## src/rtl/ffn_token_sequencer_pkg.sv

```systemverilog
// rtl/ffn_token_sequencer_pkg.sv - shared types and default parameters for the FFN token sequencer
package ffn_token_sequencer_pkg;

    localparam int FFN_D_IN        = 2;
    localparam int FFN_DW          = 8;
    localparam int FFN_TIMEOUT_CYC = 64;
    localparam int FFN_GAP_CYC     = 2;
    localparam int FFN_CNT_W       = 16;

    // One token in flight: accept, start the engine, wait, hand back, then rest the engine.
    typedef enum logic [2:0] {
        IDLE  = 3'd0,
        ISSUE = 3'd1,
        WAIT  = 3'd2,
        EMIT  = 3'd3,
        GAP   = 3'd4
    } seq_state_t;

endpackage

```

## src/rtl/ffn_token_sequencer_if.sv

```systemverilog
// rtl/ffn_token_sequencer_if.sv - token, engine and result streams plus status of the FFN token sequencer
interface ffn_token_sequencer_if
    import ffn_token_sequencer_pkg::*;
#(
    parameter int D_IN  = FFN_D_IN,
    parameter int DW    = FFN_DW,
    parameter int CNT_W = FFN_CNT_W
);

    // Token stream from upstream
    logic                 tok_valid;
    logic                 tok_ready;
    logic signed [DW-1:0] tok_data [0:D_IN-1];
    logic                 tok_last;

    // Engine start/out_valid handshake
    logic                 ffn_start;
    logic signed [DW-1:0] ffn_in_vec [0:D_IN-1];
    logic                 ffn_out_valid;
    logic signed [DW-1:0] ffn_out_vec [0:D_IN-1];

    // Result stream to downstream
    logic                 res_valid;
    logic                 res_ready;
    logic signed [DW-1:0] res_data [0:D_IN-1];
    logic                 res_last;

    // Status
    logic                 busy;
    logic                 err_timeout;
    logic                 err_spurious;
    logic [CNT_W-1:0]     tok_cnt;
    logic [CNT_W-1:0]     frame_cnt;

    // Sequencer side
    modport master (
        input  tok_valid, tok_data, tok_last, ffn_out_valid, ffn_out_vec, res_ready,
        output tok_ready, ffn_start, ffn_in_vec, res_valid, res_data, res_last,
        output busy, err_timeout, err_spurious, tok_cnt, frame_cnt
    );

    // Environment side: upstream source, engine and downstream sink
    modport slave (
        output tok_valid, tok_data, tok_last, ffn_out_valid, ffn_out_vec, res_ready,
        input  tok_ready, ffn_start, ffn_in_vec, res_valid, res_data, res_last,
        input  busy, err_timeout, err_spurious, tok_cnt, frame_cnt
    );

endinterface

```

## src/rtl/ffn_token_sequencer.sv

```systemverilog
// rtl/ffn_token_sequencer.sv - issues one FFN engine run per token with timeout, recovery gap and frame tracking
module ffn_token_sequencer
    import ffn_token_sequencer_pkg::*;
#(
    parameter int D_IN        = FFN_D_IN,
    parameter int DW          = FFN_DW,
    parameter int TIMEOUT_CYC = FFN_TIMEOUT_CYC,
    parameter int GAP_CYC     = FFN_GAP_CYC,
    parameter int CNT_W       = FFN_CNT_W
) (
    input  logic               clk,
    input  logic               rst,
    ffn_token_sequencer_if.master bus
);

    localparam int TMR_W = $clog2(TIMEOUT_CYC) + 1;
    localparam int GAP_W = $clog2(GAP_CYC) + 1;

    // Run timer terminal value: reached on the TIMEOUT_CYC-th cycle after ffn_start.
    localparam logic [TMR_W-1:0] TMR_LAST = TMR_W'(TIMEOUT_CYC - 1);
    // Gap counter is loaded one cycle after out_valid/abort, so one gap cycle has already elapsed.
    localparam logic [GAP_W-1:0] GAP_LOAD = GAP_W'(GAP_CYC - 1);

    seq_state_t           state_q, state_d;
    logic [TMR_W-1:0]     timer_q, timer_d;
    logic [GAP_W-1:0]     gap_q, gap_d;
    logic signed [DW-1:0] in_buf_q [0:D_IN-1];
    logic signed [DW-1:0] in_buf_d [0:D_IN-1];
    logic                 last_buf_q, last_buf_d;
    logic signed [DW-1:0] res_buf_q [0:D_IN-1];
    logic signed [DW-1:0] res_buf_d [0:D_IN-1];
    logic                 res_valid_q, res_valid_d;
    logic                 res_last_q, res_last_d;

    logic [CNT_W-1:0]     tok_cnt_q, tok_cnt_d;
    logic [CNT_W-1:0]     frame_cnt_q, frame_cnt_d;
    logic                 err_timeout_q, err_timeout_d;
    logic                 err_spurious_q, err_spurious_d;

    logic                 tok_ready_w;
    logic                 res_fire;
    logic                 run_abort;

    // Tokens are only taken in IDLE once the engine recovery gap has run out.
    always_comb begin
        tok_ready_w = (state_q == IDLE) && (gap_q == '0);
    end

    // Next state, run/gap timers and data buffers.
    always_comb begin
        state_d     = state_q;
        timer_d     = timer_q;
        gap_d       = (gap_q != '0) ? gap_q - GAP_W'(1) : gap_q;
        in_buf_d    = in_buf_q;
        last_buf_d  = last_buf_q;
        res_buf_d   = res_buf_q;
        res_valid_d = res_valid_q;
        res_last_d  = res_last_q;
        res_fire    = 1'b0;
        run_abort   = 1'b0;

        unique case (state_q)
            IDLE: begin
                if (tok_ready_w && bus.tok_valid) begin
                    in_buf_d   = bus.tok_data;
                    last_buf_d = bus.tok_last;
                    state_d    = ISSUE;
                end
            end
            ISSUE: begin
                timer_d = '0;
                state_d = WAIT;
            end
            WAIT: begin
                timer_d = timer_q + TMR_W'(1);
                // A result on the terminal-count cycle still counts as on time.
                if (bus.ffn_out_valid) begin
                    res_buf_d   = bus.ffn_out_vec;
                    res_valid_d = 1'b1;
                    res_last_d  = last_buf_q;
                    gap_d       = GAP_LOAD;
                    state_d     = EMIT;
                end else if (timer_q == TMR_LAST) begin
                    run_abort = 1'b1;
                    gap_d     = GAP_LOAD;
                    state_d   = GAP;
                end
            end
            EMIT: begin
                if (res_valid_q && bus.res_ready) begin
                    res_fire    = 1'b1;
                    res_valid_d = 1'b0;
                    state_d     = GAP;
                end
            end
            GAP: begin
                if (gap_q == '0) begin
                    state_d = IDLE;
                end
            end
            default: begin
                state_d = IDLE;
            end
        endcase
    end

    // FSM and buffer registers; reset mid-run drops the token without emitting it.
    always_ff @(posedge clk) begin
        if (rst) begin
            state_q     <= IDLE;
            timer_q     <= '0;
            gap_q       <= '0;
            last_buf_q  <= 1'b0;
            res_valid_q <= 1'b0;
            res_last_q  <= 1'b0;
            for (int i = 0; i < D_IN; i++) begin
                in_buf_q[i]  <= '0;
                res_buf_q[i] <= '0;
            end
        end else begin
            state_q     <= state_d;
            timer_q     <= timer_d;
            gap_q       <= gap_d;
            in_buf_q    <= in_buf_d;
            last_buf_q  <= last_buf_d;
            res_buf_q   <= res_buf_d;
            res_valid_q <= res_valid_d;
            res_last_q  <= res_last_d;
        end
    end

    // Result/frame counters and sticky error flags.
    always_comb begin
        tok_cnt_d      = tok_cnt_q;
        frame_cnt_d    = frame_cnt_q;
        err_timeout_d  = err_timeout_q | run_abort;
        err_spurious_d = err_spurious_q | (bus.ffn_out_valid && (state_q != WAIT));
        if (res_fire) begin
            tok_cnt_d = tok_cnt_q + CNT_W'(1);
            if (res_last_q) begin
                frame_cnt_d = frame_cnt_q + CNT_W'(1);
            end
        end
    end

    // Counter and error registers; errors clear only on reset.
    always_ff @(posedge clk) begin
        if (rst) begin
            tok_cnt_q      <= '0;
            frame_cnt_q    <= '0;
            err_timeout_q  <= 1'b0;
            err_spurious_q <= 1'b0;
        end else begin
            tok_cnt_q      <= tok_cnt_d;
            frame_cnt_q    <= frame_cnt_d;
            err_timeout_q  <= err_timeout_d;
            err_spurious_q <= err_spurious_d;
        end
    end

    assign bus.tok_ready    = tok_ready_w;
    assign bus.ffn_start    = (state_q == ISSUE);
    assign bus.ffn_in_vec   = in_buf_q;
    assign bus.res_valid    = res_valid_q;
    assign bus.res_data     = res_buf_q;
    assign bus.res_last     = res_last_q;
    assign bus.busy         = (state_q != IDLE);
    assign bus.err_timeout  = err_timeout_q;
    assign bus.err_spurious = err_spurious_q;
    assign bus.tok_cnt      = tok_cnt_q;
    assign bus.frame_cnt    = frame_cnt_q;

endmodule

```

## src/flat_wrapper.sv

```systemverilog
// flat-port wrapper written by rule: the top's interface ports become plain ports
module ffn_token_sequencer_flat import ffn_token_sequencer_pkg::*;
#(
    parameter int D_IN        = FFN_D_IN,
    parameter int DW          = FFN_DW,
    parameter int TIMEOUT_CYC = FFN_TIMEOUT_CYC,
    parameter int GAP_CYC     = FFN_GAP_CYC,
    parameter int CNT_W       = FFN_CNT_W
)
  (clk, rst, bus_tok_valid, bus_tok_data, bus_tok_last, bus_ffn_out_valid, bus_ffn_out_vec, bus_res_ready, bus_tok_ready, bus_ffn_start, bus_ffn_in_vec, bus_res_valid, bus_res_data, bus_res_last, bus_busy, bus_err_timeout, bus_err_spurious, bus_tok_cnt, bus_frame_cnt);
  ffn_token_sequencer_if #(.D_IN(D_IN), .DW(DW), .CNT_W(CNT_W)) bus_i ();
  input  logic clk;
  input  logic rst;
  input wire logic [$bits(bus_i.tok_valid)-1:0] bus_tok_valid;
  input wire logic [$bits(bus_i.tok_data)-1:0] bus_tok_data;
  input wire logic [$bits(bus_i.tok_last)-1:0] bus_tok_last;
  input wire logic [$bits(bus_i.ffn_out_valid)-1:0] bus_ffn_out_valid;
  input wire logic [$bits(bus_i.ffn_out_vec)-1:0] bus_ffn_out_vec;
  input wire logic [$bits(bus_i.res_ready)-1:0] bus_res_ready;
  output wire logic [$bits(bus_i.tok_ready)-1:0] bus_tok_ready;
  output wire logic [$bits(bus_i.ffn_start)-1:0] bus_ffn_start;
  output wire logic [$bits(bus_i.ffn_in_vec)-1:0] bus_ffn_in_vec;
  output wire logic [$bits(bus_i.res_valid)-1:0] bus_res_valid;
  output wire logic [$bits(bus_i.res_data)-1:0] bus_res_data;
  output wire logic [$bits(bus_i.res_last)-1:0] bus_res_last;
  output wire logic [$bits(bus_i.busy)-1:0] bus_busy;
  output wire logic [$bits(bus_i.err_timeout)-1:0] bus_err_timeout;
  output wire logic [$bits(bus_i.err_spurious)-1:0] bus_err_spurious;
  output wire logic [$bits(bus_i.tok_cnt)-1:0] bus_tok_cnt;
  output wire logic [$bits(bus_i.frame_cnt)-1:0] bus_frame_cnt;
  assign bus_i.tok_valid = bus_tok_valid;
  assign bus_i.tok_data = {>>{bus_tok_data}};
  assign bus_i.tok_last = bus_tok_last;
  assign bus_i.ffn_out_valid = bus_ffn_out_valid;
  assign bus_i.ffn_out_vec = {>>{bus_ffn_out_vec}};
  assign bus_i.res_ready = bus_res_ready;
  assign bus_tok_ready = bus_i.tok_ready;
  assign bus_ffn_start = bus_i.ffn_start;
  assign bus_ffn_in_vec = {>>{bus_i.ffn_in_vec}};
  assign bus_res_valid = bus_i.res_valid;
  assign bus_res_data = {>>{bus_i.res_data}};
  assign bus_res_last = bus_i.res_last;
  assign bus_busy = bus_i.busy;
  assign bus_err_timeout = bus_i.err_timeout;
  assign bus_err_spurious = bus_i.err_spurious;
  assign bus_tok_cnt = bus_i.tok_cnt;
  assign bus_frame_cnt = bus_i.frame_cnt;
  ffn_token_sequencer #(.D_IN(D_IN), .DW(DW), .TIMEOUT_CYC(TIMEOUT_CYC), .GAP_CYC(GAP_CYC), .CNT_W(CNT_W)) u_core (.clk(clk), .rst(rst), .bus(bus_i));
endmodule
```

## config.mk

```make
export PLATFORM = asap7
export DESIGN_NAME = ffn_token_sequencer_flat
export DESIGN_NICKNAME = d
export VERILOG_FILES = /design/src/rtl/ffn_token_sequencer_pkg.sv /design/src/rtl/ffn_token_sequencer_if.sv /design/src/rtl/ffn_token_sequencer.sv /design/src/flat_wrapper.sv
export SDC_FILE = /design/constraint.sdc
export NUM_CORES = 1
export LEC_CHECK = 0
export ABC_AREA = 1
export BUFFER_PORTS_ARGS = -buffer_cell BUFx2_ASAP7_75t_R
export CORE_ASPECT_RATIO = 1.4
export CORE_UTILIZATION = 45
export CORNER = BC
export CTS_CLUSTER_DIAMETER = 50
export DETAILED_ROUTE_END_ITERATION = 10
export PLACE_DENSITY = 0.81
export SETUP_SLACK_MARGIN = 40.0
export SLEW_MARGIN = 20
export SYNTH_ARGS = -nofsm -noshare
export SYNTH_HDL_FRONTEND = slang
export SYNTH_SLANG_ARGS = --single-unit
```

## constraint.sdc

```tcl
# times in ps, capacitances in fF
create_clock -name clk -period 180 [get_ports clk]
set_input_delay 27 -clock clk [delete_from_list [all_inputs] [get_ports clk]]
set_output_delay 27 -clock clk [all_outputs]
set_load 2 [all_outputs]
```

[Yosys cells after proc, flatten, opt, wreduce, memory -nomap -nowiden]
Cells that the tools add are included.
Storage, ports and cells
  input bits: 38
  latch bits: 0
  memories kept: 0
  memory bits (writable): 0
  bits in registers: 81
  memory bits (read-only): 0
Cells by class
  reduce and logical (&&, ||, !) cells: 15
  add/subtract/negate cells: 4
  multiply operators: 0
  divide/modulo/power cells: 0
  eq/ne operators: 11
  bitwise operators: 2
  shift operators: 0
  $lt $le $gt $ge: 0
  multiplexer cells: 19
Operators by type and width (number)
  $add A16 B1 Y16 const B: 2
  $mux W3: 5
  $pmux W3 S5: 1
  $pmux W7 S2: 1
  $mux W2: 4
  $add A7 B1 Y7 const B: 1
  $eq A7 B6 Y1 const B: 1
  $mux W1: 7
  $eq A3 B2 Y1 const B: 2
  $ne A3 B2 Y1 const B: 2
  $reduce_and A2 Y1: 3
  $reduce_bool A2 Y1: 3
  $logic_and A1 B1 Y1: 4
  $ne A2 B1 Y1 const B: 2
  $ne A2 B2 Y1 const B: 2
  $reduce_and A4 Y1: 1
  $eq A3 B1 Y1 const B: 1
  $eq A3 B3 Y1 const B: 1
  $logic_not A3 Y1: 1
  $reduce_and A3 Y1: 1
  $reduce_bool A3 Y1: 1
  $logic_not A2 Y1: 1
  $or A1 B1 Y1: 2
  $pmux W1 S2: 1
  $sub A2 B1 Y2 const B: 1

[Depth between registers and ports, before layout]
Gate-level depths: netlist of run 1.
  depth in word-level cells: 5
  depth in mapped cells: 9

[Worst setup path after synthesis of run 1]
No wires, ideal clock.
  path type: flip-flop to flip-flop
  from: register u_core.state_q[2]
  to: register u_core.frame_cnt_q[11] (netlist: u_core.bus.frame_cnt[11])
  arrival time: 188.0 ps
  stages on the path, launching flop included: 8
  period minus slack after synthesis: 203.4 ps
  path slack: -23.4 ps
  required time: 164.6 ps
  cells stage by stage: DFFHQNx1 -> NAND3x2 -> NOR2x2 -> NAND2x2 -> NOR2x2 -> NAND2x2 -> OAI21x1 -> NOR2x2
On the way
  longest elaborated chain between the ends: 3
RTL lines
  start: declaration: line ffn_token_sequencer.sv:24  | seq_state_t state_q, state_d;
  start signal: assignment: line ffn_token_sequencer.sv:121  | state_q <= state_d;
  $eq A3 B2 Y1: line ffn_token_sequencer.sv:62  | unique case (state_q)
  $mux W1: line ffn_token_sequencer.sv:62
  $reduce_and A2 Y1 (no line)
  end signal: assignment: line ffn_token_sequencer.sv:155  | frame_cnt_q <= frame_cnt_d;
  end: declaration: line ffn_token_sequencer.sv:36  | logic [CNT_W-1:0] frame_cnt_q, frame_cnt_d;
Every way passes these cells.
A chain may end at the register's enable or synchronous reset.

[Worst setup path in the final report of run 1]
  from: register u_core.state_q[0]
  to: register u_core.tok_cnt_q[12] (netlist: u_core.bus.tok_cnt[12])
On the way
  longest elaborated chain between the ends: 2
RTL lines
  $eq A3 B2 Y1: line ffn_token_sequencer.sv:62
  $mux W1: line ffn_token_sequencer.sv:62
  end signal: assignment: line ffn_token_sequencer.sv:154  | tok_cnt_q <= tok_cnt_d;
  end: declaration: line ffn_token_sequencer.sv:35  | logic [CNT_W-1:0] tok_cnt_q, tok_cnt_d;
Every way passes these cells.

==> results of run 1 <==
-- final timing paths --
path                             startpoint                                     to  slack, ps  depth (start not counted)
max          u_core.state_q[0]$_SDFFE_PP0P_    u_core.bus.tok_cnt[12]$_SDFFE_PP0P_         -5                         10
min                         bus_tok_data[6]  u_core.bus.ffn_in_vec[6]$_SDFFE_PP0P_          4                          3
max reg2reg  u_core.state_q[0]$_SDFFE_PP0P_    u_core.bus.tok_cnt[12]$_SDFFE_PP0P_         -5                         10
min reg2reg  u_core.timer_q[4]$_SDFFE_PP0P_         u_core.timer_q[5]$_SDFFE_PP0P_         46                          2
-- cell families (layout without fill, tap and decap cells) --
logic type / count (synthesis) / in the layout / synth area share, %
DFF: 81 / 81 / 40.4
AOI/OAI and AO/OA: 131 / 131 / 23.7
buffers and inverters: 114 / 357 / 10.3
and+or+nand+nor: 151 / 153 / 25.6
-- per-layer routing --
layer  up-vias  wire length (µm)
M7           -                 0
M3         255               781
M6           0                 0
M1        1980                 -
M4          50               123
M2        2645               444
M5           0                47
-- power breakdown --
part	total [mW]	switching, mW	internal (mW)
logic	1.12	0.497	0.620
clock network	0.438	0.231	0.207
registers	0.878	0.0375	0.841
total	2.43	0.765	1.67
-- Yosys cell counts --
cell type | count | share of area [%]
AOI21x1 | 16 | 3.2
NOR2x2 | 7 | 1.7
BUFx2 | 10 | 1.2
NAND2x2 | 7 | 1.7
BUFx6f | 2 | 0.50
NOR2x1 | 44 | 6.6
OR3x1 | 1 | 0.15
AOI211x1 | 3 | 0.90
INVx3 | 1 | 0.12
DFFHQNx1 | 81 | 40
OR2x2 | 2 | 0.30
AND4x1 | 3 | 0.52
BUFx8 | 1 | 0.30
AO22x1 | 1 | 0.22
INVx1 | 88 | 6.6
NOR3x1 | 1 | 0.27
AND2x2 | 13 | 1.9
OAI21x1 | 15 | 3.0
OA21x2 | 77 | 13
AO21x1 | 18 | 2.7
INVx4 | 2 | 0.30
BUFx3 | 4 | 0.60
OR4x1 | 2 | 0.35
NAND2x1 | 40 | 6.0
NAND3x2 | 1 | 0.50
INVx2 | 6 | 0.60
OA211x2 | 1 | 0.20
AND2x4 | 3 | 0.75
AND3x1 | 20 | 3.0
OR4x2 | 1 | 0.20
AND4x2 | 1 | 0.20
NAND3x1 | 5 | 1.4
-- critical path, stage by stage, from the launching register on --
cell,delay [ps]
DFFHQNx1,46
INVx2,10
BUFx6f,15
NAND3x2,11
NOR2x2,15
BUFx6f,16
NAND2x2,11
INVx4,11
NAND2x2,17
OAI21x1,9
AOI21x1,12
-- registers in the layout, indices dropped and copies added, names as in the netlist --
register	count
u_core.bus.err_spurious	1
u_core.timer_q	7
u_core.bus.tok_cnt	16
u_core.bus.res_data	16
u_core.bus.res_last	1
u_core.bus.frame_cnt	16
u_core.bus.ffn_in_vec	16
u_core.gap_q	2
u_core.state_q	3
u_core.last_buf_q	1
u_core.bus.err_timeout	1
u_core.bus.res_valid	1
-- through the flow --
| step | setup WS [ps] | hold slack [ps] | instances | power, mW |
|---|---|---|---|---|
| floorplan | -16.4 | 32.6 | 477 | 1.49 |
| global placement | 3.45 | 39.1 | 701 | 1.66 |
| detailed placement | -0.189 | 40.2 | 701 | 1.67 |
| CTS | -2.36 | 2.33 | 797 | 2.32 |
| global route | -12.2 | 1.43 | 820 | 2.50 |
| finish | -4.98 | 3.65 | 820 | 2.43 |
-- repair_timing --
action                     4_1_cts  5_1_grt
hold endpoints to repair        16        0
setup endpoints to repair      118      152
gates cloned                     5        1
pin swaps                       53       26
setup buffers                   61       22
gates resized for setup        105       51
hold buffers                    16        0
-- layout make-up --
| class | count | area [µm²] |
|---|---|---|
| inverter | 97 | 4.81 |
| multi-input combinational | 284 | 30.5 |
| timing repair buffer | 246 | 22.6 |
| fill | 604 | 40.3 |
| tap | 98 | 2.86 |
| sequential | 81 | 23.7 |
| clock inverter | 2 | 0.146 |
| clock buffer | 12 | 1.46 |
==> qor.yml, run 1 <==
status:
  status: "finished, violations left"
  violations: "setup timing"
global_routing:
  gr-usage-m2_pct: 16.0
  busiest_layer: "M3"
  grt_max_degree: 44
  grt_use_m4_pct: 3.64
  grtUsagem3_pct: 20.9
  grt_usage_pct: 9.10
  grt_pass1_vias: 4912
  overflow: 0
  grt_pass1_wl_um: 2150
die:
  floorplan.die.width_um: 11.6
  rows: 49
  initial_core_util_pct: 46.2
  pin_count: 109
  die_h_um: 15.5
  dieArea_um2: 180
  core_area_um2: 126
clocking:
  clockBufferDepth: 2
  cts_root_buffer: "BUFx4"
  clk_latency_ps: 47
  cts_tree: "built"
  cts_made_buffers: 9
  cts_sinks: 81
  htree_num_levels: 3
  clk_pin_slew_ps: 18
sta:
  period_share_pct: 103
  rsz0062_at_grt: "yes"
  fin_crit_ps: 185
  fmax_mhz: 5410
  finalSetupViolCount: 12
  maxSlewViolCount: 0
  worst_pin_slew_ps: 63.7
  relSlewSlack_pct: 80.1
  fin_skew_ps: 3.09
  final-hold-violation-count: 0
  setup_tns_ps: -29.0
  setup_ws_ps: -4.98
synth:
  synth_nets: 515
  syn-instance-count: 477
  synth_area_per_cell_um2: 0.122
  synth-seq-cells: 81
  syn_area_um2: 58.4
  seq_area_frac_synth_pct: 40.4
  yosys_warnings: 1
  ys_types: 32
worst_setup_path:
  worstSetupStartpointType: "flop"
  cp-end-kind: "flop"
  critPathMaxFanout: 4
  crit_required_ps: 218
  arrival_ps: 223
  worstSetupPathType: "reg -> reg"
final_layout:
  diodes: 0
  layout_common_cells: "160 x BUFx3, 77 x OA21x2, 77 x DFFHQNx1"
  layout_commonest_cell: "BUFx3"
  nNetsFinal: 757
  area_growth_pct: 47.5
  stdcell_area_um2: 86.1
  drive_above_1_share_pct: 59.7
  utilization_pct: 68.1
placement:
  hpwl_um: 929
  place_congestion: 0.543
  io_buffers: 108
  dpl_cell_area_um2: 71.4
pwr:
  power_density_mw_per_mm2: 28300
  power.leakage_nw: 66.1
  vdd.ir_drop.worst_v: 0.0106
detailed_routing:
  routed_wl_um: 1400
  viasPerCell: 6.01
  vias: 4930
  postRouteAntennaNets: 0
  drc_errors: 0
  wl_per_cell_um: 1.70
  drt-initial-drc-count: 53
  dr.pass1.iters: 2
job:
  maxCapViolCount: 0
hold_path:
  hold_path.class: "in -> reg"
No activity file was read; power rests on OpenSTA's default activity.
==> inputs of run 2 (changes only) <==
--- a/config.mk
+++ b/config.mk
@@ -10,9 +10,11 @@
 export CORE_ASPECT_RATIO = 1.4
 export CORE_UTILIZATION = 45
 export CORNER = BC
-export CTS_CLUSTER_DIAMETER = 50
+export CTS_BUF_LIST = BUFx4_ASAP7_75t_R
+export CTS_CLUSTER_DIAMETER = 25
 export DETAILED_ROUTE_END_ITERATION = 10
 export PLACE_DENSITY = 0.81
+export RECOVER_POWER = 50
 export SETUP_SLACK_MARGIN = 40.0
 export SLEW_MARGIN = 20
 export SYNTH_ARGS = -nofsm -noshare
==> qor.yml, run 2 (synthesis gave the netlist of run 1 again) <==
final_layout:
  stdcell_count: 827  # was 820
  layout_commonest_cell: "BUFx3"  # unchanged
  fill_cells: 633  # was 604
  stdcell_area_um2: 86.0  # was 86.1 µm²
  layout_common_cells: "129 x BUFx3, 91 x BUFx2, 77 x OA21x2, 77 x DFFHQNx1, 67 x INVx1"  # was 160 x BUFx3, 77 x OA21x2, 77 x DFFHQNx1
  diodes: 0  # unchanged
  nNetsFinal: 764  # was 757
  area_growth_pct: 47.2  # was 47.5%
  drive_above_1_share_pct: 60.2  # was 59.7%
placement:
  hpwl_um: 929  # unchanged
  io_buffers: 108  # unchanged
  place_congestion: 0.543  # unchanged
  dp.cells: 701  # unchanged
  dpl_cell_area_um2: 71.4  # unchanged
global_routing:
  grt_pass1_vias: 4916  # was 4912
  gr-usage-m2_pct: 16.2  # was 16.0%
  grt_pass1_wl_um: 2160  # was 2150 µm
  grt_usage_pct: 9.14  # was 9.10%
  busiest_layer: "M3"  # unchanged
  grt_max_degree: 44  # unchanged
  grtUsagem3_pct: 20.8  # was 20.9%
  overflow: 0  # unchanged
  grt_use_m4_pct: 3.81  # was 3.64%
detailed_routing:
  wl_per_cell_um: 1.66  # was 1.70 µm
  viasPerCell: 5.88  # was 6.01
  vias: 4859  # was 4930
  drt-initial-drc-count: 58  # was 53
  drc_errors: 0  # unchanged
  routed_wl_um: 1380  # was 1400 µm
  dr.pass1.iters: 3  # was 2
  postRouteAntennaNets: 0  # unchanged
die:
  dieArea_um2: 180  # unchanged
  rows: 49  # unchanged
  pin_count: 109  # unchanged
  initial_core_util_pct: 46.2  # unchanged
  floorplan.die.width_um: 11.6  # unchanged
  core_area_um2: 126  # unchanged
  die_h_um: 15.5  # unchanged
clocking:
  cts_root_buffer: "BUFx4"  # unchanged
  htree_num_levels: 3  # unchanged
  clk_latency_ps: 48  # was 47 ps
  cts_sinks: 81  # unchanged
  clk_pin_slew_ps: 17  # was 18 ps
  cts_made_buffers: 9  # unchanged
  cts_tree: "built"  # unchanged
  clockBufferDepth: 2  # unchanged
worst_setup_path:
  worstSetupPathType: "reg -> out"  # was reg -> reg
  crit_required_ps: 153  # was 218 ps
  max_stage_delay_ps: 48  # was 46 ps
  path_cells: "BUFx6f, AND3x4, BUFx6f, BUFx6f"  # was INVx2, BUFx6f, NAND3x2, NOR2x2, BUFx6f, NAND2x2, INVx4, NAND2x2, OAI21x1, AOI21x1
  crit_slowest_cell: "DFFHQNx2"  # was DFFHQNx1
  arrival_ps: 157  # was 223 ps
  cp-end-kind: "output port"  # was flop
  critPathMaxFanout: 3  # was 4
  worstSetupStartpointType: "flop"  # unchanged
  crit_top_cell: "BUFx6f"
hold_path:
  hold_path.class: "in -> reg"  # unchanged
sta:
  fin_hold_ws_ps: 3.24  # was 3.65 ps
  worst_pin_slew_ps: 60.8  # was 63.7 ps
  maxSlewViolCount: 0  # unchanged
  fin_crit_ps: 184  # was 185 ps
  period_share_pct: 102  # was 103%
  fmax_mhz: 5440  # was 5410 MHz
  rsz0062_at_grt: "yes"  # unchanged
  finalSetupViolCount: 8  # was 12
  relSlewSlack_pct: 81.0  # was 80.1%
  fin_skew_ps: 3.30  # was 3.09 ps
  setup_ws_ps: -3.71  # was -4.98 ps
  final-hold-violation-count: 0  # unchanged
job:
  maxCapViolCount: 0  # unchanged
pwr:
  vdd.ir_drop.worst_v: 0.00979  # was 0.0106 V
  power_density_mw_per_mm2: 27100  # was 28300 mW/mm²
  power.leakage_nw: 65.7  # was 66.1 nW
status:
  violations: "setup timing"  # unchanged
  status: "finished, violations left"  # unchanged
## run 2: cell count changes in the layout (fill, tap and decap cells not counted), moves of 2 or more
cell    change
BUFx2      +37
BUFx3      -31
INVx2       +2
BUFx12      -2
## run 2: worst max-delay path, delay by kind of cell, from the launching register on
kind | cells | cell delay, ps
buffers and inverters | 3 | 41
DFF | 1 | 48
and+or+nand+nor | 1 | 19
## run 2: path summary, 6_finish.rpt
kind              cells past startpoint                                    end                           start  slack, ps
setup / recovery                      4                          bus_ffn_start  u_core.state_q[2]$_SDFFE_PP0P_         -4
hold / removal                        3  u_core.bus.ffn_in_vec[9]$_SDFFE_PP0P_                 bus_tok_data[9]          3
setup reg to reg                     10    u_core.bus.tok_cnt[12]$_SDFFE_PP0P_  u_core.state_q[0]$_SDFFE_PP0P_         -3
hold reg to reg                       2         u_core.timer_q[2]$_SDFFE_PP0P_  u_core.timer_q[2]$_SDFFE_PP0P_         47
## run 2: stage by stage
stage	setup slack (ps)	TNS (ps)	utilization (%)	power [mW]
floorplan	-16.4	-237	-	1.49
finish	-3.71	-16.1	68.0	2.33
global placement	3.45	0	56.4	1.66
detailed placement	-0.189	-0.189	56.4	1.67
global route	-9.49	-116	68.0	2.40
CTS	-2.84	-12.1	65.8	2.25
## run 2: power by group
group	switching [mW]	internal (mW)	total, mW
combinational	0.491	0.594	1.08
clock	0.229	0.142	0.371
sequential	0.0373	0.841	0.878
total	0.757	1.58	2.33
## run 2: cell type report
type	instances	area [µm²]	share of cell area, %
Timing Repair Buffer	253	22.7	26.4
Clock inverter	4	0.262	0.305
Inverter	97	4.80	5.58
Clock buffer	10	1.02	1.19
Multi-Input combinational cell	284	30.7	35.7
Tap cell	98	2.86	3.32
Sequential cell	81	23.7	27.5
## run 2: routing by layer
| metal | wire length, µm | up-vias | share of wire, % |
|---|---|---|---|
| M7 | 0 | - | 0 |
| M6 | 0 | 0 | 0 |
| M5 | 51 | 0 | 3.7 |
| M4 | 120 | 56 | 8.7 |
| M3 | 762 | 252 | 55 |
| M2 | 440 | 2558 | 32 |
| M1 | - | 1993 | - |
## run 2: repair_timing
item / in CTS / in global routing
pin swaps: 60 / 25
endpoints found under the setup margin: 118 / 152
hold buffers: 16 / 0
hold endpoints to repair: 16 / 0
resized for setup: 110 / 49
gates cloned: 5 / 1
setup buffers: 64 / 26
